The PDK used here is IHP SG13G2 with a modified .lib file: the timing, capacitance and power values were changed, while the .lef, .gds and wire RC files are unchanged. All results below are for the modified .lib, and differ from what the original PDK gives.

File: src/rtl/keypad_pkg.sv
// ============================================================================
// Module  : keypad_pkg
// Purpose : Shared keypad state encoding, key codes and code-to-position map.
// Rev     : 1.0  initial release
// ============================================================================
`default_nettype none

package keypad_pkg;

  typedef enum logic [2:0] {
    IDLE       = 3'd0,
    BOUNCE_IN  = 3'd1,
    HOLD       = 3'd2,
    BOUNCE_OUT = 3'd3,
    GAP        = 3'd4
  } kp_state_t;

  localparam logic [3:0] KEY_0    = 4'h0;
  localparam logic [3:0] KEY_1    = 4'h1;
  localparam logic [3:0] KEY_2    = 4'h2;
  localparam logic [3:0] KEY_3    = 4'h3;
  localparam logic [3:0] KEY_4    = 4'h4;
  localparam logic [3:0] KEY_5    = 4'h5;
  localparam logic [3:0] KEY_6    = 4'h6;
  localparam logic [3:0] KEY_7    = 4'h7;
  localparam logic [3:0] KEY_8    = 4'h8;
  localparam logic [3:0] KEY_9    = 4'h9;
  localparam logic [3:0] KEY_A    = 4'hA;
  localparam logic [3:0] KEY_B    = 4'hB;
  localparam logic [3:0] KEY_C    = 4'hC;
  localparam logic [3:0] KEY_D    = 4'hD;
  localparam logic [3:0] KEY_E    = 4'hE;
  localparam logic [3:0] KEY_F    = 4'hF;
  localparam logic [3:0] KEY_NONE = 4'hF;

  typedef struct packed {
    logic [1:0] col;
    logic [1:0] row;
    logic       valid;
  } key_pos_t;

  // Matrix position of a key; F has no physical key and reports valid=0.
  function automatic key_pos_t key_map(input logic [3:0] code);
    key_pos_t pos;
    pos = '{col: 2'd0, row: 2'd0, valid: 1'b0};
    case (code)
      KEY_1: pos = '{col: 2'd0, row: 2'd0, valid: 1'b1};
      KEY_2: pos = '{col: 2'd1, row: 2'd0, valid: 1'b1};
      KEY_3: pos = '{col: 2'd2, row: 2'd0, valid: 1'b1};
      KEY_A: pos = '{col: 2'd3, row: 2'd0, valid: 1'b1};
      KEY_4: pos = '{col: 2'd0, row: 2'd1, valid: 1'b1};
      KEY_5: pos = '{col: 2'd1, row: 2'd1, valid: 1'b1};
      KEY_6: pos = '{col: 2'd2, row: 2'd1, valid: 1'b1};
      KEY_B: pos = '{col: 2'd3, row: 2'd1, valid: 1'b1};
      KEY_7: pos = '{col: 2'd0, row: 2'd2, valid: 1'b1};
      KEY_8: pos = '{col: 2'd1, row: 2'd2, valid: 1'b1};
      KEY_9: pos = '{col: 2'd2, row: 2'd2, valid: 1'b1};
      KEY_C: pos = '{col: 2'd3, row: 2'd2, valid: 1'b1};
      KEY_D: pos = '{col: 2'd0, row: 2'd3, valid: 1'b1};
      KEY_0: pos = '{col: 2'd1, row: 2'd3, valid: 1'b1};
      KEY_E: pos = '{col: 2'd2, row: 2'd3, valid: 1'b1};
      default: pos = '{col: 2'd0, row: 2'd0, valid: 1'b0};
    endcase
    return pos;
  endfunction

endpackage

`default_nettype wire

File: src/rtl/bounce_lfsr.sv
// ============================================================================
// Module  : bounce_lfsr
// Purpose : 16-bit Fibonacci LFSR (taps 16,14,13,11) producing contact bounce.
//           Only built when KEYPAD_BOUNCE_EN is defined.
// Rev     : 1.0  initial release
// ============================================================================
`default_nettype none

`ifdef KEYPAD_BOUNCE_EN
module bounce_lfsr (
  input  logic        clk,
  input  logic        reset,
  input  logic        enable,
  input  logic [15:0] seed,
  output logic        bit_out
);

  logic [15:0] r_lfsr;
  logic        w_fb;

  assign w_fb    = r_lfsr[15] ^ r_lfsr[13] ^ r_lfsr[12] ^ r_lfsr[10];
  assign bit_out = r_lfsr[0];

  always_ff @(posedge clk) begin
    if (reset) begin
      r_lfsr <= seed;
    end else if (enable) begin
      r_lfsr <= {r_lfsr[14:0], w_fb};
    end
  end

endmodule
`endif

`default_nettype wire

File: src/rtl/keypad_emulator.sv
// ============================================================================
// Module  : keypad_emulator
// Purpose : Keypad-side emulation of a 4x4 matrix: presses a handshaken key
//           code on the row lines. Contact bounce enabled by KEYPAD_BOUNCE_EN.
// Rev     : 1.0  initial release
// ============================================================================
`default_nettype none

module keypad_emulator
  import keypad_pkg::*;
#(
  parameter int          PRESS_CYCLES  = 2000000,
  parameter int          BOUNCE_CYCLES = 65536,
  parameter int          GAP_CYCLES    = 1048576,
  parameter logic [15:0] LFSR_SEED     = 16'hACE1
) (
  input  logic       clk,
  input  logic       reset,
  input  logic [3:0] columnas,
  input  logic [3:0] key_code,
  input  logic       key_valid,
  output logic       key_ready,
  output logic [3:0] filas,
  output logic       busy,
  output logic       done,
  output logic       err
);

  localparam int c_MAX_PB = (PRESS_CYCLES > BOUNCE_CYCLES) ? PRESS_CYCLES : BOUNCE_CYCLES;
  localparam int c_MAX    = (c_MAX_PB > GAP_CYCLES) ? c_MAX_PB : GAP_CYCLES;
  localparam int c_CNT_W  = $clog2(c_MAX + 1);

  localparam logic [c_CNT_W-1:0] c_PRESS  = c_CNT_W'(PRESS_CYCLES);
  localparam logic [c_CNT_W-1:0] c_GAP    = c_CNT_W'(GAP_CYCLES);
  localparam logic [c_CNT_W-1:0] c_ONE    = c_CNT_W'(1);
`ifdef KEYPAD_BOUNCE_EN
  localparam logic [c_CNT_W-1:0] c_BOUNCE = c_CNT_W'(BOUNCE_CYCLES);
`endif

  kp_state_t           r_state, w_state_nxt;
  logic [c_CNT_W-1:0]  r_cnt, w_cnt_nxt;
  logic [1:0]          r_col, r_row;
  logic [3:0]          r_filas;
  logic                r_done, r_err;
  logic                w_done_nxt, w_err_nxt;
  logic                w_accept, w_contact;
  logic                w_last;
  key_pos_t            w_map;

`ifdef KEYPAD_BOUNCE_EN
  logic w_lfsr_en;
  logic w_lfsr_bit;

  bounce_lfsr u_bounce_lfsr (
    .clk     (clk),
    .reset   (reset),
    .enable  (w_lfsr_en),
    .seed    (LFSR_SEED),
    .bit_out (w_lfsr_bit)
  );
`endif

  assign w_map     = key_map(key_code);
  assign w_last    = (r_cnt == c_ONE);
  assign key_ready = (r_state == IDLE) && !reset;
  assign busy      = (r_state != IDLE);
  assign filas     = r_filas;
  assign done      = r_done;
  assign err       = r_err;

  always_ff @(posedge clk) begin
    if (reset) begin
      r_state <= IDLE;
      r_cnt   <= '0;
      r_col   <= 2'd0;
      r_row   <= 2'd0;
      r_filas <= 4'b0000;
      r_done  <= 1'b0;
      r_err   <= 1'b0;
    end else begin
      r_state <= w_state_nxt;
      r_cnt   <= w_cnt_nxt;
      r_done  <= w_done_nxt;
      r_err   <= w_err_nxt;
      if (w_accept) begin
        r_col <= w_map.col;
        r_row <= w_map.row;
      end
      // Bit index 3-n of a 2-bit position is simply its complement.
      r_filas <= 4'b0000;
      if (w_contact && columnas[~r_col]) begin
        r_filas[~r_row] <= 1'b1;
      end
    end
  end

  always_comb begin
    w_state_nxt = r_state;
    w_cnt_nxt   = r_cnt;
    w_done_nxt  = 1'b0;
    w_err_nxt   = 1'b0;
    w_accept    = 1'b0;
    w_contact   = 1'b0;
`ifdef KEYPAD_BOUNCE_EN
    w_lfsr_en   = 1'b0;
`endif
    case (r_state)
      IDLE: begin
        if (key_valid) begin
          if (!w_map.valid) begin
            w_done_nxt = 1'b1;
            w_err_nxt  = 1'b1;
          end else begin
            w_accept = 1'b1;
`ifdef KEYPAD_BOUNCE_EN
            w_state_nxt = BOUNCE_IN;
            w_cnt_nxt   = c_BOUNCE;
`else
            w_state_nxt = HOLD;
            w_cnt_nxt   = c_PRESS;
`endif
          end
        end
      end
`ifdef KEYPAD_BOUNCE_EN
      BOUNCE_IN: begin
        w_contact = w_lfsr_bit;
        w_lfsr_en = 1'b1;
        if (w_last) begin
          w_state_nxt = HOLD;
          w_cnt_nxt   = c_PRESS;
        end else begin
          w_cnt_nxt = r_cnt - c_ONE;
        end
      end
`endif
      HOLD: begin
        w_contact = 1'b1;
        if (w_last) begin
`ifdef KEYPAD_BOUNCE_EN
          w_state_nxt = BOUNCE_OUT;
          w_cnt_nxt   = c_BOUNCE;
`else
          w_state_nxt = GAP;
          w_cnt_nxt   = c_GAP;
`endif
        end else begin
          w_cnt_nxt = r_cnt - c_ONE;
        end
      end
`ifdef KEYPAD_BOUNCE_EN
      BOUNCE_OUT: begin
        w_contact = w_lfsr_bit;
        w_lfsr_en = 1'b1;
        if (w_last) begin
          w_state_nxt = GAP;
          w_cnt_nxt   = c_GAP;
        end else begin
          w_cnt_nxt = r_cnt - c_ONE;
        end
      end
`endif
      GAP: begin
        if (w_last) begin
          w_state_nxt = IDLE;
          w_cnt_nxt   = '0;
          w_done_nxt  = 1'b1;
        end else begin
          w_cnt_nxt = r_cnt - c_ONE;
        end
      end
      default: begin
        w_state_nxt = IDLE;
        w_cnt_nxt   = '0;
      end
    endcase
  end

endmodule

`default_nettype wire

File: config.mk
export PLATFORM = ihp-sg13g2
export DESIGN_NAME = keypad_emulator
export DESIGN_NICKNAME = d
export VERILOG_FILES = /design/src/rtl/keypad_pkg.sv /design/src/rtl/bounce_lfsr.sv /design/src/rtl/keypad_emulator.sv
export SDC_FILE = /design/constraint.sdc
export NUM_CORES = 1
export LEC_CHECK = 0
export ABC_AREA = 1
export BUFFER_PORTS_ARGS = -buffer_cell sg13g2_buf_4
export CAP_MARGIN = 20
export CORE_MARGIN = 30
export CORE_UTILIZATION = 33
export DETAILED_ROUTE_END_ITERATION = 10
export LIB_FILES = /design/modified/sg13g2_stdcell_typ_1p20V_25C.lib
export MAX_ROUTING_LAYER = Metal4
export PLACE_DENSITY = 0.5
export SLEW_MARGIN = 40
export SYNTH_ARGS = -nofsm -noshare
export SYNTH_HDL_FRONTEND = slang
export SYNTH_SLANG_ARGS = --single-unit
export TNS_END_PERCENT = 10
File: constraint.sdc
create_clock -name clk -period 1 [get_ports clk]
set_clock_uncertainty 0.2 [all_clocks]
set_input_delay 0.05 -clock clk [delete_from_list [all_inputs] [get_ports clk]]
set_output_delay 0.05 -clock clk [all_outputs]
set_load 0.005 [all_outputs]
File: ihp-sg13g2_excerpts/config.mk
# Some lines of ihp-sg13g2/config.mk
# The design's config.mk overrides what is set with ?=.
export DONT_USE_CELLS += \
sg13g2_lgcp_1 \
sg13g2_sighold \
sg13g2_slgcp_1 \
sg13g2_dfrbp_2
export MIN_ROUTING_LAYER    ?= Metal2
export MAX_ROUTING_LAYER    ?= Metal5
File: ihp-sg13g2_excerpts/tech.lef
# Some lines of ihp-sg13g2/lef/sg13g2_tech.lef
LAYER Metal1
  TYPE ROUTING ;
  DIRECTION HORIZONTAL ;
  PITCH 0.42 ;
  WIDTH 0.16 ;
END Metal1
LAYER Metal2
  TYPE ROUTING ;
  DIRECTION VERTICAL ;
  PITCH 0.48 ;
  WIDTH 0.20 ;
END Metal2
LAYER Metal3
  TYPE ROUTING ;
  DIRECTION HORIZONTAL ;
  PITCH 0.42 ;
  WIDTH 0.20 ;
END Metal3
LAYER Metal4
  TYPE ROUTING ;
  DIRECTION VERTICAL ;
  PITCH 0.48 ;
  WIDTH 0.20 ;
END Metal4
LAYER Metal5
  TYPE ROUTING ;
  DIRECTION HORIZONTAL ;
  PITCH 0.42 ;
  WIDTH 0.20 ;
END Metal5
# Some lines of ihp-sg13g2/lef/sg13g2_stdcell.lef
SITE CoreSite
  CLASS CORE ;
  SIZE 0.48 BY 3.78 ;
END CoreSite
File: ihp-sg13g2_excerpts/setRC.tcl
# Some lines of ihp-sg13g2/setRC.tcl
# kohm/um and pF/um, for estimates until the routed wires are extracted.
set_layer_rc -layer Metal2 -resistance 2.53519E-03 -capacitance 1.69121E-04
set_layer_rc -layer Metal3 -resistance 1.54329E-03 -capacitance 1.82832E-04
set_layer_rc -layer Metal4 -resistance 6.31424E-04 -capacitance 1.66454E-04
set_layer_rc -layer Metal5 -resistance 6.84051E-04 -capacitance 8.57431E-05
set_wire_rc -signal -resistance 2.07259E-03 -capacitance 1.73072E-04
set_wire_rc -clock -resistance 2.48603E-03 -capacitance 1.44812E-04
File: ihp-sg13g2_excerpts/modified/cells.lib
/* modified .lib: these are not the original PDK's values */
/* An excerpt, not the whole library; the values are the modified ones that the flow read. It holds,
   for a selection of cell families, the type with the most total area after synthesis (run 1). It
   also covers part of the worst setup path after synthesis (run 1). Some of that path's arcs have
   their delay table, with only the index points near the path's slews and loads. The other tables
   are samples, cut to their first index points. Other cells, attributes and tables are omitted. */
/* /design/modified/sg13g2_stdcell_typ_1p20V_25C.lib (modified) */
library (sg13g2_stdcell_typ_1p20V_25C) {
  delay_model : table_lookup;
  capacitive_load_unit (1,pf);
  leakage_power_unit : "1pW";
  time_unit : "1ns";
  voltage_unit : "1V";
  input_threshold_pct_fall : 50;
  input_threshold_pct_rise : 50;
  nom_voltage : 1.2;
  output_threshold_pct_fall : 50;
  output_threshold_pct_rise : 50;
  slew_lower_threshold_pct_fall : 20;
  slew_lower_threshold_pct_rise : 20;
  slew_upper_threshold_pct_fall : 80;
  slew_upper_threshold_pct_rise : 80;
  power_lut_template (POWER_7x7ds1) {
    variable_1 : input_transition_time;
    variable_2 : total_output_net_capacitance;
  }
  lu_table_template (TIMING_DELAY_7x7ds1) {
    variable_1 : input_net_transition;
    variable_2 : total_output_net_capacitance;
  }
  power_lut_template (passive_POWER_7x1ds1) {
    variable_1 : input_transition_time;
  }
  cell (sg13g2_a21o_1) {
    area : 12.7008;
    cell_leakage_power : 223.197;
    pin (X) {
      direction : "output";
      function : "((A1*A2)+B1)";
      timing () {
        related_pin : "A1";
        timing_sense : positive_unate;
        timing_type : combinational;
        cell_rise (TIMING_DELAY_7x7ds1) {
          index_1 ("0.0186, 0.0966");
          index_2 ("0.001, 0.0234");
          values ( \
            "0.0678457, 0.127226", \
            "0.0979801, 0.157466" \
          );
        }
      }
    }
    pin (A1) {
      direction : "input";
      capacitance : 0.00285346;
    }
    pin (A2) {
      direction : "input";
      capacitance : 0.00294771;
    }
    pin (B1) {
      direction : "input";
      capacitance : 0.00276321;
    }
  }
  cell (sg13g2_and3_1) {
    area : 12.7008;
    cell_leakage_power : 123.196;
    pin (X) {
      direction : "output";
      function : "(A*B*C)";
      timing () {
        related_pin : "A";
        timing_sense : positive_unate;
        timing_type : combinational;
        cell_rise (TIMING_DELAY_7x7ds1) {
          index_1 ("0.0186, 0.0966");
          index_2 ("0.001, 0.0234, 0.039");
          values ( \
            "0.0755163, 0.139027, 0.175956", \
            "0.102228, 0.166167, 0.203338" \
          );
        }
      }
    }
    pin (A) {
      direction : "input";
      capacitance : 0.00256108;
    }
    pin (B) {
      direction : "input";
      capacitance : 0.00253955;
    }
    pin (C) {
      direction : "input";
      capacitance : 0.0025477;
    }
  }
  cell (sg13g2_buf_4) {
    area : 14.5152;
    cell_leakage_power : 290.124;
    pin (X) {
      direction : "output";
      function : "A";
      timing () {
        related_pin : "A";
        timing_sense : positive_unate;
        timing_type : combinational;
        cell_rise (TIMING_DELAY_7x7ds1) {
          index_1 ("0.0186, 0.0966, 0.174");
          index_2 ("0.001, 0.0936, 0.156");
          values ( \
            "0.0524384, 0.108389, 0.140966", \
            "0.0832959, 0.140122, 0.172529", \
            "0.105131, 0.163787, 0.196069" \
          );
        }
      }
    }
    pin (A) {
      direction : "input";
      capacitance : 0.00440556;
    }
  }
  cell (sg13g2_dfrbpq_1) {
    area : 48.9888;
    cell_leakage_power : 433.939;
    pin (Q) {
      direction : "output";
      function : "IQ";
      timing () {
        related_pin : "CLK";
        timing_sense : non_unate;
        timing_type : rising_edge;
        cell_fall (TIMING_DELAY_7x7ds1) {
          index_1 ("0.0186, 0.0966, 0.174");
          index_2 ("0.001, 0.0234");
          values ( \
            "0.111085, 0.150565", \
            "0.138164, 0.177734", \
            "0.156367, 0.195917" \
          );
        }
      }
    }
    pin (CLK) {
      direction : "input";
      capacitance : 0.00373907;
      internal_power () {
        rise_power (passive_POWER_7x1ds1) {
          index_1 ("0.0186, 0.0966");
          values ( \
            "0.0138085, 0.0133256" \
          );
        }
      }
    }
    pin (D) {
      direction : "input";
      capacitance : 0.00191649;
    }
    pin (RESET_B) {
      direction : "input";
      capacitance : 0.00686699;
    }
    ff (IQ,IQN) {
      clear : "RESET_B'";
      clocked_on : "CLK";
      next_state : "D";
    }
  }
  cell (sg13g2_inv_1) {
    area : 5.4432;
    cell_leakage_power : 53.5527;
    pin (Y) {
      direction : "output";
      function : "!(A)";
      timing () {
        related_pin : "A";
        timing_sense : negative_unate;
        timing_type : combinational;
        cell_rise (TIMING_DELAY_7x7ds1) {
          index_1 ("0.0186, 0.0966");
          index_2 ("0.001, 0.0234, 0.039");
          values ( \
            "0.0111049, 0.0458443, 0.069194", \
            "0.02151, 0.0687847, 0.0930647" \
          );
        }
      }
      internal_power () {
        related_pin : "A";
        rise_power (POWER_7x7ds1) {
          index_1 ("0.0186, 0.0966");
          index_2 ("0.001, 0.0234");
          values ( \
            "0.00173094, 0.00222588", \
            "0.00173043, 0.00195037" \
          );
        }
      }
    }
    pin (A) {
      direction : "input";
      capacitance : 0.00335492;
    }
  }
  cell (sg13g2_mux2_1) {
    area : 18.144;
    cell_leakage_power : 317.777;
    pin (X) {
      direction : "output";
      function : "(!S*A0)+(S*A1)";
      timing () {
        related_pin : "A0";
        timing_sense : positive_unate;
        timing_type : combinational;
        cell_rise (TIMING_DELAY_7x7ds1) {
          index_1 ("0.0186, 0.0966");
          index_2 ("0.001, 0.0234");
          values ( \
            "0.0699862, 0.132546", \
            "0.101446, 0.1643" \
          );
        }
      }
    }
    pin (A0) {
      direction : "input";
      capacitance : 0.00325324;
    }
    pin (A1) {
      direction : "input";
      capacitance : 0.00337499;
    }
    pin (S) {
      direction : "input";
      capacitance : 0.00590886;
    }
  }
  cell (sg13g2_nand2_1) {
    area : 7.2576;
    cell_leakage_power : 60.9342;
    pin (Y) {
      direction : "output";
      function : "!(A*B)";
      internal_power () {
        related_pin : "B";
        rise_power (POWER_7x7ds1) {
          index_1 ("0.0186, 0.0966, 0.174");
          index_2 ("0.001, 0.0234");
          values ( \
            "0.00276214, 0.00297105", \
            "0.00254612, 0.00277829", \
            "0.00271086, 0.00269097" \
          );
        }
      }
    }
    pin (A) {
      direction : "input";
      capacitance : 0.00303023;
    }
    pin (B) {
      direction : "input";
      capacitance : 0.00312703;
    }
  }
  cell (sg13g2_nand3_1) {
    area : 9.072;
    pin (Y) {
      direction : "output";
      function : "!(A*B*C)";
      timing () {
        related_pin : "A";
        timing_sense : negative_unate;
        timing_type : combinational;
        cell_rise (TIMING_DELAY_7x7ds1) {
          index_1 ("0.0186, 0.0966");
          index_2 ("0.001, 0.0234, 0.039");
          values ( \
            "0.0161397, 0.0563139, 0.0835544", \
            "0.0310553, 0.0833918, 0.111508" \
          );
        }
      }
    }
    pin (A) {
      direction : "input";
      capacitance : 0.00302376;
    }
    pin (B) {
      direction : "input";
      capacitance : 0.00315996;
    }
    pin (C) {
      direction : "input";
      capacitance : 0.00312813;
    }
  }
  cell (sg13g2_nand3b_1) {
    area : 12.7008;
    pin (Y) {
      direction : "output";
      function : "!(!A_N*B*C)";
      timing () {
        related_pin : "B";
        timing_sense : negative_unate;
        timing_type : combinational;
        cell_fall (TIMING_DELAY_7x7ds1) {
          index_1 ("0.0186, 0.0966, 0.174");
          index_2 ("0.001, 0.0234");
          values ( \
            "0.0354258, 0.121225", \
            "0.0510476, 0.142342", \
            "0.06175, 0.161935" \
          );
        }
      }
    }
    pin (A_N) {
      direction : "input";
      capacitance : 0.00233369;
    }
    pin (B) {
      direction : "input";
      capacitance : 0.00312174;
    }
    pin (C) {
      direction : "input";
      capacitance : 0.00313933;
    }
  }
  cell (sg13g2_nor2_1) {
    area : 7.2576;
    cell_leakage_power : 75.4604;
    pin (Y) {
      direction : "output";
      function : "!(A+B)";
    }
    pin (A) {
      direction : "input";
      capacitance : 0.00297987;
    }
    pin (B) {
      direction : "input";
      capacitance : 0.00286068;
    }
  }
  cell (sg13g2_nor2_2) {
    area : 10.8864;
    pin (Y) {
      direction : "output";
      function : "!(A+B)";
      timing () {
        related_pin : "A";
        timing_sense : negative_unate;
        timing_type : combinational;
        cell_rise (TIMING_DELAY_7x7ds1) {
          index_1 ("0.0186, 0.0966");
          index_2 ("0.001, 0.0234");
          values ( \
            "0.0374249, 0.100893", \
            "0.0595917, 0.130053" \
          );
        }
      }
    }
    pin (A) {
      direction : "input";
      capacitance : 0.00568725;
    }
    pin (B) {
      direction : "input";
      capacitance : 0.00549223;
    }
  }
  cell (sg13g2_o21ai_1) {
    area : 9.072;
    cell_leakage_power : 154.501;
    pin (Y) {
      direction : "output";
      function : "!((A1+A2)*B1)";
      timing () {
        related_pin : "A1";
        timing_sense : negative_unate;
        timing_type : combinational;
        cell_rise (TIMING_DELAY_7x7ds1) {
          index_1 ("0.0186, 0.0966, 0.174");
          index_2 ("0.001, 0.0234");
          values ( \
            "0.0401049, 0.134176", \
            "0.057209, 0.153619", \
            "0.0683304, 0.170259" \
          );
        }
      }
    }
    pin (A1) {
      direction : "input";
      capacitance : 0.00441673;
    }
    pin (A2) {
      direction : "input";
      capacitance : 0.00437619;
    }
    pin (B1) {
      direction : "input";
      capacitance : 0.00420462;
    }
  }
  cell (sg13g2_tiehi) {
    area : 7.2576;
    cell_leakage_power : 60.3887;
    pin (L_HI) {
      direction : "output";
      function : "1";
    }
  }
  cell (sg13g2_xnor2_1) {
    area : 14.5152;
    cell_leakage_power : 169.447;
    pin (Y) {
      direction : "output";
      function : "!(A^B)";
      timing () {
        related_pin : "A";
        timing_sense : non_unate;
        timing_type : combinational;
        cell_rise (TIMING_DELAY_7x7ds1) {
          index_1 ("0.0186, 0.0966, 0.174");
          index_2 ("0.001, 0.0234, 0.039");
          values ( \
            "0.0375333, 0.128626, 0.190679", \
            "0.0565371, 0.150822, 0.213127", \
            "0.0683426, 0.169993, 0.232836" \
          );
        }
      }
    }
    pin (A) {
      direction : "input";
      capacitance : 0.00657749;
    }
    pin (B) {
      direction : "input";
      capacitance : 0.00595332;
    }
  }
}
Results with the modified .lib:
After elaboration in Yosys (flattened, before gate mapping)
Memories as Yosys holds them, arrays and structs flattened.
Index checks and enable logic that the tools add are counted.

cells by class
  add/subtract/negate cells = 1
  $lt $le $gt $ge = 3
  eq/ne operators = 7
  multiplexer cells = 22
  bitwise gates (word level) = 4
  reduce and logical (&&, ||, !) cells = 10

operators with widths
  operator                                                                              number
  21-bit 2-to-1 mux                                                                     4
  21-bit case mux with 3 select lines                                                   1
  21-bit by 1-bit == test with 1-bit output (second input constant)                     1
  21-bit by 1-bit subtractor with 21-bit output (second input constant)                 1
  3-bit 2-to-1 mux                                                                      4
  1-bit 2-to-1 mux                                                                      9
  3-bit case mux with 3 select lines                                                    1
  2-bit != test (second input constant)                                                 4
  2-bit by 3-bit less-than comparator with 1-bit output (second input constant)         2
  2-bit NOT                                                                             2
  4-bit AND reduction                                                                   1
  2-bit OR reduction                                                                    2
  3-bit by 2-bit == test with 1-bit output (second input constant)                      1
  3-bit == test (second input constant)                                                 1
  1-bit logical AND                                                                     3
  3-bit zero test                                                                       1
  3-bit nonzero test                                                                    1
  1-bit binary-select mux with 2-bit select                                             1
  1-bit demux with 2-bit select                                                         1
  2-bit by 1-bit greater-or-equal comparator with 1-bit output (second input constant)  1
  1-bit NOT                                                                             2
  1-bit case mux with 2 select lines                                                    1
  2-bit AND reduction                                                                   1
  1-bit zero test                                                                       1

storage, ports and cells
  register bits after elaboration = 34
  bits in read-only memories = 80
  word-level logic and storage cells = 55
  memories kept = 1

memory list
  memory           depth  width  read ports  clocked after memory_dff  write ports  RTL line          text
  (no name shown)  16     5      1           0                         0            keypad_pkg.sv:46  case (code)

Longest topological paths before layout
Gate-level depths: netlist (run 1).

  depth after elaboration = 6
  depth in mapped cells = 14

Worst setup path before layout (run 1)
Ideal clock, no wire load.

  kind = register to register
  from = register r_cnt[0]
  to = register r_cnt[12]
  setup time = 0.082 ns
  arrival time = 0.635 ns
  required time = 0.718 ns
  setup slack = 0.084 ns
  cell stages (with the launch flop) = 15
  period minus slack after synthesis = 0.916 ns
  cells stage by stage = dfrbpq_1 nor2_2 inv_1 nor2_2 nand3_1 inv_2 nand2_2 inv_1 nand2_1 inv_1 nand3b_1 inv_1 nand2_1 nand3_1 inv_1

between the ends
  longest elaborated chain between the ends = 3
  elaborated cells on any way between the ends = 5

RTL lines
  what                                                                                                        RTL line                                                               text
  start: declaration                                                                                          keypad_emulator.sv:41                                                  logic [c_CNT_W-1:0] r_cnt, w_cnt_nxt;
  start signal: assignment                                                                                    keypad_emulator.sv:82                                                  r_cnt <= w_cnt_nxt;
  21-bit by 1-bit subtractor with 21-bit output or 21-bit by 1-bit == test with 1-bit output (tied branches)  keypad_emulator.sv:148, keypad_emulator.sv:169, keypad_emulator.sv:64
  21-bit 2-to-1 mux, on equally long branches                                                                 keypad_emulator.sv:164, keypad_emulator.sv:139
  21-bit case mux with 3 select lines (*)                                                                     keypad_emulator.sv:107                                                 case (r_state)

Mark *: on every way between the ends. The rest lies on a longest branch, timed or not.
A chain may end at the register's enable or synchronous reset.

Worst setup path in the final report (run 1)
  from = input port key_code[1]
  to = register r_col[1]

between the ends
  longest elaborated chain between the ends = 4

RTL lines
  what                    RTL line                text
  start: declaration      keypad_emulator.sv:20   input logic [3:0] key_code,
  memory 16 x 5 bit (*)   n/a
  1-bit 2-to-1 mux        keypad_emulator.sv:110  if (!w_map.valid) begin
  1-bit 2-to-1 mux        keypad_emulator.sv:109  if (key_valid) begin
  1-bit 2-to-1 mux        keypad_emulator.sv:107
  end signal: assignment  keypad_emulator.sv:86   r_col <= w_map.col;
  end: declaration        keypad_emulator.sv:42   logic [1:0] r_col, r_row;

Marks and branches as above.

The excerpt's cells in the synthesized netlist (run 1)
cells by type
  library cell     number  area (um2)
  dfrbpq_1         33      1616.6
  nand2_1          65      471.7
  inv_1            86      468.1
  nand3_1          34      308.4
  a21o_1           16      203.2
  o21ai_1          18      163.3
  nor2_1           8       58.1
  nor2_2           3       32.7
  nand3b_1         2       25.4
  mux2_1           1       18.1
  buf_4            1       14.5
  xnor2_1          1       14.5
  and3_1           1       12.7
  tiehi            1       7.3
  other types (7)  24      230.4
  total            294     3645.1

Slew, load and delay along the worst setup path after synthesis (run 1)
Ideal clock, no wire load.

start of the path
  kind = register to register
  clock arrival at the launching flip-flop = 0.0000 ns

arcs
  library cell  arc     transitions  input transition (ns)  load capacitance (pF)  cell delay (ns)
  dfrbpq_1      CLK->Q  rise->fall   0.0000                 0.0189                 0.1362
  nor2_2        A->Y    fall->rise   0.0474                 0.0129                 0.0808
  inv_1         A->Y    rise->fall   0.0690                 0.0086                 0.0303
  nor2_2        A->Y    fall->rise   0.0225                 0.0061                 0.0531
  nand3_1       A->Y    rise->fall   0.0504                 0.0065                 0.0561
  inv_2         A->Y    fall->rise   0.0518                 0.0182                 0.0291
  nand2_2       A->Y    rise->fall   0.0267                 0.0104                 0.0322
  inv_1         A->Y    fall->rise   0.0279                 0.0031                 0.0157
  nand2_1       A->Y    rise->fall   0.0123                 0.0074                 0.0345
  inv_1         A->Y    fall->rise   0.0336                 0.0078                 0.0245
  nand3b_1      B->Y    rise->fall   0.0229                 0.0064                 0.0568
  inv_1         A->Y    fall->rise   0.0507                 0.0076                 0.0272
  nand2_1       A->Y    rise->fall   0.0241                 0.0030                 0.0253
  nand3_1       A->Y    fall->rise   0.0194                 0.0034                 0.0206
  inv_1         A->Y    rise->fall   0.0225                 0.0019                 0.0125

at the end point
  arrival time = 0.6349 ns
  required time = 0.7185 ns
  setup slack = 0.0836 ns

Results with the modified .lib:
==> parameters.txt, run 1 <==
Parameter                              Value

Outcome
  Result of the run    finished with violations
  Failing checks    negative hold slack

Layout
  Filler Cells Inserted    713
  Commonest cells after routing, fill and taps aside    inv_1, nand2_1, buf_4
  Number of antenna cells inserted    0
  Fin nets    407
  Most common library cell in the layout ignoring fill and taps    inv_1
  Layout overhead on the synthesized area    33.55%
  Fraction of layout instances using a drive strength above 1    14.71%

Critical path
  Critical path class    input pin to flip-flop
  Worst Path Required    890 ps
  Cell-by-cell trace of the critical path    buf_4, inv_1, dlygate4sd3_1, nand2_1, nand3_1, dlygate4sd3_1, nand2_1, nand3_1, inv_1
  Library cell contributing the largest single delay on the critical path    dlygate4sd3_1
  Cell type group with the largest total delay on the critical path    buffers and inverters
  Nature of the critical path startpoint    input pin
  R2R Setup Slk    30 ps
  Launch point of the worst reg-to-reg path    r_cnt[2]
  Crit-path max FO    3
  Crit path buf inv count    5
  Slowest cell delay on critical path    290 ps
  Crit path capture type    flip-flop
  Terminus of the critical flop-to-flop path    r_cnt[12]
  Arrival time reported for the critical path endpoint    880 ps
  Number of cells on the worst reg-to-reg path    14

Clock network
  Number of CTS-inserted buffers    9
  Clk sinks    33
  Clock root buffer master    buf_4
  Clock tree from TritonCTS    done
  Clock slew at the register clock pins of the worst setup and hold paths    40 ps
  Max clock buf depth    2
  H-tree depth reported by CTS    3
  Skew-Pair Late Insertion Delay    170 ps

Min path
  Number of cells traversed by the worst hold path    6
  Kind of path behind the tightest hold check    input pin to flip-flop
  Worst Hold Path EP    r_cnt[0]
  Hold Path Origin    key_code[3]

Flow run
  Maximum capacitance violations    0

Power and ir drop
  Power per cell area    1328 nW/um^2
  Share of total power in sequential cells    47.2%
  Final total power    6.466 mW
  Gate power share    38.1%
  Switching Fraction    30.30%
  Portion of total power attributed to the clock network    14.7%
  Cell internal power dissipation    4.507 mW
  Net switching power    1.959 mW
  Largest vdd supply drop    9.476 mV
  Leakage dissipation    381.4 nW

Global routing
  Number of global-route vias before repair    2050
  Initial antenna violation count    0
  Global-route wire length before repair    11140 um
  Pin count of the biggest net entering global routing    9
  Total Routing Usage GR    5.099%
  Leftover overflow at the end of global routing    0

Detailed routing
  Average wire per standard cell    16.82 um
  Detailed-routing iteration count for the pre-antenna-repair pass    4
  Number of nets with antenna violations after routing    0
  Vias    1893
  Total Routed Length    6744 um
  DRC violation count after routing    0
  Number of violations reported at the end of detailed-routing iteration 0    77
  Mean number of vias per cell    4.721

Floorplanning
  Full die area    27260 um^2
  Die extent in y    165.1 um
  Die boundary width    165.1 um
  Initial standard-cell utilization of the core    34.13%
  Well tap count    0
  I/O pins    19
  Core Region    10680 um^2
  FP Rows    27

Placement
  Quantity of I/O buffers inserted on ports    18
  Worst setup slack before clock tree synthesis    18.13 ps
  GPL Wtd Cong    0.5961
  Post-DP HPWL    5009 um

Synth
  Post-synth cell types    21
  Synthesized netlist cell count    294
  Warnings from Yosys    1
  Average cell area after synthesis    12.40 um^2
  Post-synthesis instance area    3645 um^2
  Sequential cell area fraction in the yosys report    44.35%
  Yosys reg bits    33

STA
  Final setup violation count    0
  Highest Clock Rate    1017 MHz
  Pins over their slew limit    0
  Worst hold slack across all endpoints    -6.288 ps
  Number of max-fanout violations in the final report    0
  Worst-Margin Slew    145.6 ps
  Minimum clock period    983.6 ps
  Setup tns final    0 ps
  Period Utilization, post-route    98.36%
  Remaining max-slew budget at the tightest pin    94.19%
  RSZ-0062 raised after global routing    yes
  Count of endpoints failing hold in the final timing report    2
  Final critical-path setup slack    16.40 ps
==> timing repair <==
action | CTS | global route
endpoints found under the setup margin | 0 | 13
hold buffers | 14 | 6
setup buffers | 0 | 4
resized for setup | 0 | 11
endpoints found under the hold margin | 21 | 3
==> synth_stat cells <==
library cell	n	share of area (%)
dfrbpq_1	33	44
o21ai_1	18	4.5
nand4_1	3	0.90
inv_2	2	0.40
buf_4	1	0.40
nor2_1	8	1.6
nand2_1	65	13
nand3b_1	2	0.70
inv_1	86	13
nand2b_1	4	1.0
nor2_2	3	0.90
nand2_2	7	2.1
and3_1	1	0.35
buf_1	1	0.20
nor3_1	2	0.50
xnor2_1	1	0.40
a21oi_1	5	1.2
tiehi	1	0.20
a21o_1	16	5.6
nand3_1	34	8.5
mux2_1	1	0.50
==> worst reg2reg max path, delay by kind of cell (launching register included) <==
family,cells,stage delay (ps)
buf+inv,6,150
flops,1,130
simple gates,8,410
==> state kept, by name, indices dropped and copies added (netlist names) <==
signal,count
r_row,2
err,1
r_state,2
r_cnt,21
done,1
filas,4
r_col,2
==> how the worst max path moves through the flow <==
stage                     start   endpoint  slack (ps)  depth (start not counted)
finish              key_code[1]   r_col[1]          20                          9
global route           r_cnt[2]  r_cnt[12]         -40                         14
CTS                    r_cnt[1]  r_cnt[12]          10                         14
detailed placement     r_cnt[1]  r_cnt[12]          20                         14
global placement       r_cnt[1]  r_cnt[12]          30                         14
floorplan              r_cnt[0]  r_cnt[12]          80                         14
==> power groups by stage <==
| stage | clock [mW] | combinational [mW] | sequential (mW) |
|---|---|---|---|
| 3_3_place_gp | 0 | 2.26 | 3.06 |
| 5_1_grt | 1.05 | 2.78 | 3.09 |
| 3_5_place_dp | 0 | 2.26 | 3.07 |
| 4_1_cts | 0.991 | 2.35 | 3.04 |
| 2_1_floorplan | 0 | 1.71 | 3.03 |
| 6_report | 0.951 | 2.46 | 3.05 |
==> cell families after synthesis <==
| logic type | count (synthesis) | share of synthesized area, % |
|---|---|---|
| buffers and inverters | 90 | 13.84 |
| other | 1 | 0.1991 |
| xor gates and xnor gates | 1 | 0.3982 |
| DFF | 33 | 44.35 |
| muxes | 1 | 0.4978 |
| and+or+nand+nor | 129 | 29.42 |
| AOI/OAI and AO/OA | 39 | 11.30 |
==> per-layer routing <==
metal   vias up  track usage (%)  wire (um)  part of all wire (%)
Metal1     1086                -          -                     -
Metal2      799            8.798       3656                    54
Metal3        8            6.182       3048                    45
Metal4        0                0         39                  0.58
Metal5        -                -          0                     0
==> through the flow <==
| step | hold slack (ps) | cell area [um^2] | util (%) | instances |
|---|---|---|---|---|
| finish | -6.288 | 4868 | 45.58 | 401 |
| global route | 2.782 | 4868 | 45.58 | 401 |
| CTS | -47.51 | 4732 | 44.31 | 392 |
| detailed placement | -23.70 | 4271 | 39.99 | 362 |
| global placement | -20.02 | 4271 | 39.99 | 362 |
| floorplan | -104.1 | 3877 | - | 326 |
==> cell type report <==
class	count	area [um^2]	share of cell area [%]
clock buffer	16	232.2	4.771
inverter	88	493.5	10.14
multi-input combinational	170	1528	31.38
sequential	33	1620	33.28
tie	33	239.5	4.920
timing repair buffer	61	754.8	15.51
Note: power is estimated with default switching activity, not from simulation.
==> run 2: changes to the inputs <==
- BUFFER_PORTS_ARGS: -buffer_cell sg13g2_buf_4 -> -buffer_cell sg13g2_buf_2
- CORE_MARGIN: 30 -> 24
- RECOVER_POWER: default -> 25
Results with the modified .lib:
==> run 2 against run 1 <==
Compared with the run above: worst hold slack gained 11 ps; critical endpoint is now r_cnt[20]; design area down 0.48%; fmax shrank 2.4%; die area fell by 14%; clock-buffer cell count did not move; sequential share of layout area is 0.12 points higher; highest routed layer unchanged; the flow finishes with violations (negative setup slack); via count increased by 6.2%; wire length is 4.1% higher; global-route usage up 0.91 points; clock power up 2.5%; largest power group unchanged; sequential cell count stayed put; critical path depth increased by 4.
==> parameters.txt, run 2 (synthesized netlist as in run 1, its figures left out) <==
Parameter                              Value

Detailed routing
  Average wire per standard cell    17.21 um
  Mean number of vias per cell    4.929
  Sum of Metal3 wire segment lengths after detailed routing    3148 um
  DR top layer    Metal4
  Vias    2011
  Metal2 wire length    3702 um
  Number of nets with antenna violations after routing    0
  Routed Metal4 length    170 um
  Number of violations reported at the end of detailed-routing iteration 0    91
  Total Routed Length    7020 um
  DRC violation count after routing    0
  Detailed-routing iteration count for the pre-antenna-repair pass    4

Clock network
  Max clock buf depth    2
  Clock slew at the register clock pins of the worst setup and hold paths    40 ps
  Skew-Pair Late Insertion Delay    170 ps
  Clk sinks    33
  H-tree depth reported by CTS    3
  Number of CTS-inserted buffers    9
  Clock tree from TritonCTS    done
  Clock root buffer master    buf_4

Critical path
  Critical path class    flip-flop to flip-flop
  Nature of the critical path startpoint    flip-flop
  Crit path capture type    flip-flop
  Arrival time reported for the critical path endpoint    900 ps
  Worst Path Required    890 ps
  Crit-path max FO    5

STA
  Pins over their slew limit    0
  RSZ-0062 raised after global routing    yes
  Worst-Margin Slew    158.3 ps
  Count of endpoints failing hold in the final timing report    0
  Highest Clock Rate    992.3 MHz
  Number of max-fanout violations in the final report    0
  Remaining max-slew budget at the tightest pin    93.69%
  Final critical-path setup slack    -7.809 ps
  Worst hold slack across all endpoints    5.205 ps
  Minimum clock period    1008 ps
  Period Utilization, post-route    100.8%
  Final setup violation count    1

Floorplanning
  Well tap count    0
  Core Region    10680 um^2
  I/O pins    19
  Full die area    23440 um^2
  FP Rows    27
  Die boundary width    153.1 um
  Die extent in y    153.1 um
  Initial standard-cell utilization of the core    34.13%

Power and ir drop
  Power per cell area    1347 nW/um^2
  Final total power    6.525 mW
  Leakage dissipation    380.1 nW
  Largest vdd supply drop    21.09 mV

Layout
  Most common library cell in the layout ignoring fill and taps    inv_1
  Fin nets    414
  Area of the multi-input gates    1535 um^2
  Sequential cell area in the final layout    1618 um^2
  Filler Cells Inserted    716
  Fraction of layout instances using a drive strength above 1    12.75%
  Post-layout util    45.36%
  Flip-flop count of the largest register, all copies and words added    21
  Number of antenna cells inserted    0
  Register name with the most flops    r_cnt
  Commonest cells after routing, fill and taps aside    inv_1, nand2_1, nand3_1
  Layout overhead on the synthesized area    32.90%

Flow run
  Maximum capacitance violations    0

Placement
  Quantity of I/O buffers inserted on ports    18
  Post-DP HPWL    5136 um
  GPL Wtd Cong    0.5782
  Worst setup slack before clock tree synthesis    -12.66 ps

Global routing
  Pin count of the biggest net entering global routing    9
  Total Routing Usage GR    6.008%
  Number of global-route vias before repair    1989
  Leftover overflow at the end of global routing    0
  Initial antenna violation count    0
  Global-route wire length before repair    11480 um

Min path
  Kind of path behind the tightest hold check    flip-flop to flip-flop

Outcome
  Result of the run    finished with violations
  Failing checks    negative setup slack
-- run 2: cell count changes in the layout (fill, tap and decap cells not counted) --
| cell | change |
|---|---|
| dfrbpq_2 | -1 |
| dlygate4sd2_1 | +2 |
| inv_2 | -1 |
| buf_1 | +10 |
| buf_2 | +11 |
| buf_4 | -18 |
| inv_1 | +1 |
| nor2_1 | -2 |
| nor2_2 | +2 |
| dfrbpq_1 | +1 |
| dlygate4sd3_1 | +2 |
-- run 2: per-layer routing --
layer / up-vias / global-route usage (%)
Metal3: 56 / 6.927
Metal5: - / -
Metal1: 1114 / -
Metal4: 0 / 0
Metal2: 841 / 10.82
-- run 2: worst paths after layout --
check / slack (ps) / endpoint / cells past startpoint / from
worst max-delay path: -8 / r_cnt[20] / 13 / r_cnt[2]
worst min register to register: 5 / filas[0] / 2 / r_row[1]
worst min-delay path: 5 / filas[0] / 2 / r_row[1]
worst max register to register: -8 / r_cnt[20] / 13 / r_cnt[2]
-- run 2: layout make-up --
class	count	share of cell area (%)
tie	33	4.944
inverter	88	10.15
multi-input combinational	170	31.69
clock buffer	16	4.794
timing repair buffer	68	15.02
sequential	33	33.41
-- run 2: stage by stage --
stage,area [um^2],cells,setup TNS (ps)
2_1_floorplan,3877,326,0
3_3_place_gp,4171,362,-13.68
3_5_place_dp,4171,362,-12.66
4_1_cts,4794,403,0
5_1_grt,4844,408,-360.7
6_report,4844,408,-7.809
-- run 2: critical path, stage by stage (launching register included) --
cell and delay, ps:
dfrbpq_2 140, inv_2 20, nand3_1 90, nor2_2 80
nand3_1 70, inv_2 40, buf_1 50, nand4_1 90
nand2_1 30, nand3_1 40, nand2_1 20, nand2_1 30
nand2_1 20, inv_1 10
-- run 2: timing repair --
| action | 4_1_cts | 5_1_grt |
|---|---|---|
| setup buffers | 2 | 5 |
| hold endpoints to repair | 27 | 0 |
| hold buffers | 23 | 0 |
| pin swaps | 1 | 10 |
| gates resized for setup | 0 | 13 |
| endpoints found under the setup margin | 2 | 15 |
-- run 2: power by group --
part	total, mW	switching [mW]	internal, mW
clock network	0.975	0.438	0.536
registers	3.03	0.146	2.89
logic	2.52	1.43	1.08
total	6.52	2.02	4.51
==> run 3: changes to the inputs <==
- CORE_UTILIZATION: 33 -> 52
- PLACE_DENSITY: 0.5 -> 0.73
Results with the modified .lib:
==> run 3 against run 2 <==
Compared with the run above: the run ends with negative hold slack, negative setup slack unresolved; first-iteration DRC count up 7.7%; sequential power about the same; utilization up 24 points; critical path depth down 1.
==> parameters.txt, run 3 (synthesized netlist as in run 1, its figures left out) <==
Parameter                              Value

Outcome
  Result of the run    finished with violations
  Failing checks    negative hold slack, negative setup slack

STA
  Period Utilization, post-route    100.2%
  Count of endpoints failing hold in the final timing report    3
  Setup tns final    -2.161 ps
  Remaining max-slew budget at the tightest pin    92.97%
  Worst hold slack across all endpoints    -101.2 ps
  Final setup violation count    1
  Worst-Margin Slew    176.3 ps
  Minimum clock period    1002 ps
  Highest Clock Rate    997.8 MHz
  RSZ-0062 raised after global routing    yes
  Pins over their slew limit    0
  Final critical-path setup slack    -2.161 ps
  Number of max-fanout violations in the final report    0

Critical path
  Crit-path max FO    8
  Crit path capture type    flip-flop
  Worst Path Required    890 ps
  Critical path class    input pin to flip-flop
  Arrival time reported for the critical path endpoint    890 ps
  Nature of the critical path startpoint    input pin

Layout
  Commonest cells after routing, fill and taps aside    inv_1, nand2_1, nand3_1
  Most common library cell in the layout ignoring fill and taps    inv_1
  Post-layout util    69.70%
  Layout overhead on the synthesized area    26.78%
  Number of antenna cells inserted    0
  Register name with the most flops    r_cnt
  Number of standard cells in the layout, taps in and fillers out    391
  Flip-flop count of the largest register, all copies and words added    21
  Area of the multi-input gates    1520 um^2
  Fraction of layout instances using a drive strength above 1    12.02%
  Fin nets    397
  Filler Cells Inserted    362
  Sequential cell area in the final layout    1618 um^2

Placement
  Post-DP HPWL    4850 um
  Total instance count after detailed placement    357
  Quantity of I/O buffers inserted on ports    18
  GPL Wtd Cong    0.6000

Floorplanning
  Full die area    17350 um^2
  Die extent in y    131.7 um
  I/O pins    19
  Well tap count    0
  FP Rows    21
  Die boundary width    131.7 um
  Core Region    6630 um^2
  Initial standard-cell utilization of the core    54.98%

Detailed routing
  Vias    1914
  Metal2 wire length    3504 um
  DRC violation count after routing    0
  Average wire per standard cell    16.56 um
  Mean number of vias per cell    4.895
  Routed Metal4 length    265 um
  Sum of Metal3 wire segment lengths after detailed routing    2705 um
  Number of nets with antenna violations after routing    0
  Number of violations reported at the end of detailed-routing iteration 0    98
  Total Routed Length    6475 um
  Detailed-routing iteration count for the pre-antenna-repair pass    4

Global routing
  Global-route wire length before repair    10470 um
  Number of global-route vias before repair    1895
  Leftover overflow at the end of global routing    0
  Pin count of the biggest net entering global routing    9
  Initial antenna violation count    0
  Total Routing Usage GR    7.363%

Power and ir drop
  Largest vdd supply drop    9.951 mV
  Leakage dissipation    139.3 nW
  Power per cell area    1377 nW/um^2

Clock network
  Number of CTS-inserted buffers    9
  Clk sinks    33
  Clock slew at the register clock pins of the worst setup and hold paths    40 ps
  Clock tree from TritonCTS    done
  Clock root buffer master    buf_4
  Max clock buf depth    2
  Hold-fix buffers at CTS    14
  Skew-Pair Late Insertion Delay    170 ps
  H-tree depth reported by CTS    3

Min path
  Kind of path behind the tightest hold check    input pin to flip-flop

Flow run
  Maximum capacitance violations    0
## run 3: changes by cell type in the layout (fill, tap and decap cells not counted)
cell / previous run / this run
buf_2: 12 / 16
buf_4: 17 / 16
nor2_2: 6 / 3
dlygate4sd2_1: 2 / 0
nand2_1: 63 / 64
nand2_2: 9 / 8
nor2_1: 5 / 8
inv_2: 7 / 3
dlygate4sd3_1: 21 / 14
buf_1: 32 / 21
inv_1: 81 / 85
## run 3: final timing paths
| path | start | end | slack, ps | cells after the start |
|---|---|---|---|---|
| worst min-delay path | key_code[0] | err | -100 | 5 |
| worst max-delay path | key_code[3] | r_cnt[6] | -2 | 12 |
| worst max register to register | r_cnt[2] | r_cnt[20] | -2 | 13 |
| worst min register to register | r_row[1] | filas[3] | 20 | 3 |
## run 3: routing by layer
metal / share of wire, % / vias to the layer above / track usage, %
Metal1: - / 1076 / -
Metal2: 54 / 795 / 13.47
Metal3: 42 / 43 / 8.252
Metal4: 4.1 / 0 / 0.1052
Metal5: 0 / - / -
## run 3: area by class of cell
cell class / count / share of cell area [%]
flip-flops and latches: 33 / 35.02
multi-input cells: 170 / 32.90
repair buffers: 51 / 11.39
inverters: 88 / 10.48
tie cells: 33 / 5.183
clock buffers: 16 / 5.026
## run 3: per-stage QoR
step	setup slack, ps	instance area [um^2]	total power, mW	hold WS, ps
final	-2.161	4621	6.361	-101.2
after global routing	-56.62	4621	6.770	-96.13
after CTS	7.303	4592	6.292	-108.7
after detailed placement	21.69	4131	5.250	-20.45
after global placement	30.81	4131	5.220	-22.09
after floorplan	83.60	3877	4.739	-104.1
## run 3: worst max-delay path, cell delays in order
cell and delay, ps:
dlygate4sd3_1 270, buf_2 60, nand2_2 30, o21ai_1 50
nand2_2 40, buf_2 100, nand2_2 50, inv_2 30
nand3_1 70, o21ai_1 60, a21o_1 60, inv_1 20
## run 3: where the power goes
part | switching, mW | internal [mW] | total [mW]
clock | 0.417 | 0.536 | 0.953
combinational | 1.36 | 1.00 | 2.36
sequential | 0.157 | 2.89 | 3.05
total | 1.93 | 4.43 | 6.36
## run 3: what timing repair did
item	4_1_cts	5_1_grt
setup buffers	0	4
endpoints found under the hold margin	20	3
gates resized for setup	0	4
endpoints found under the setup margin	0	18
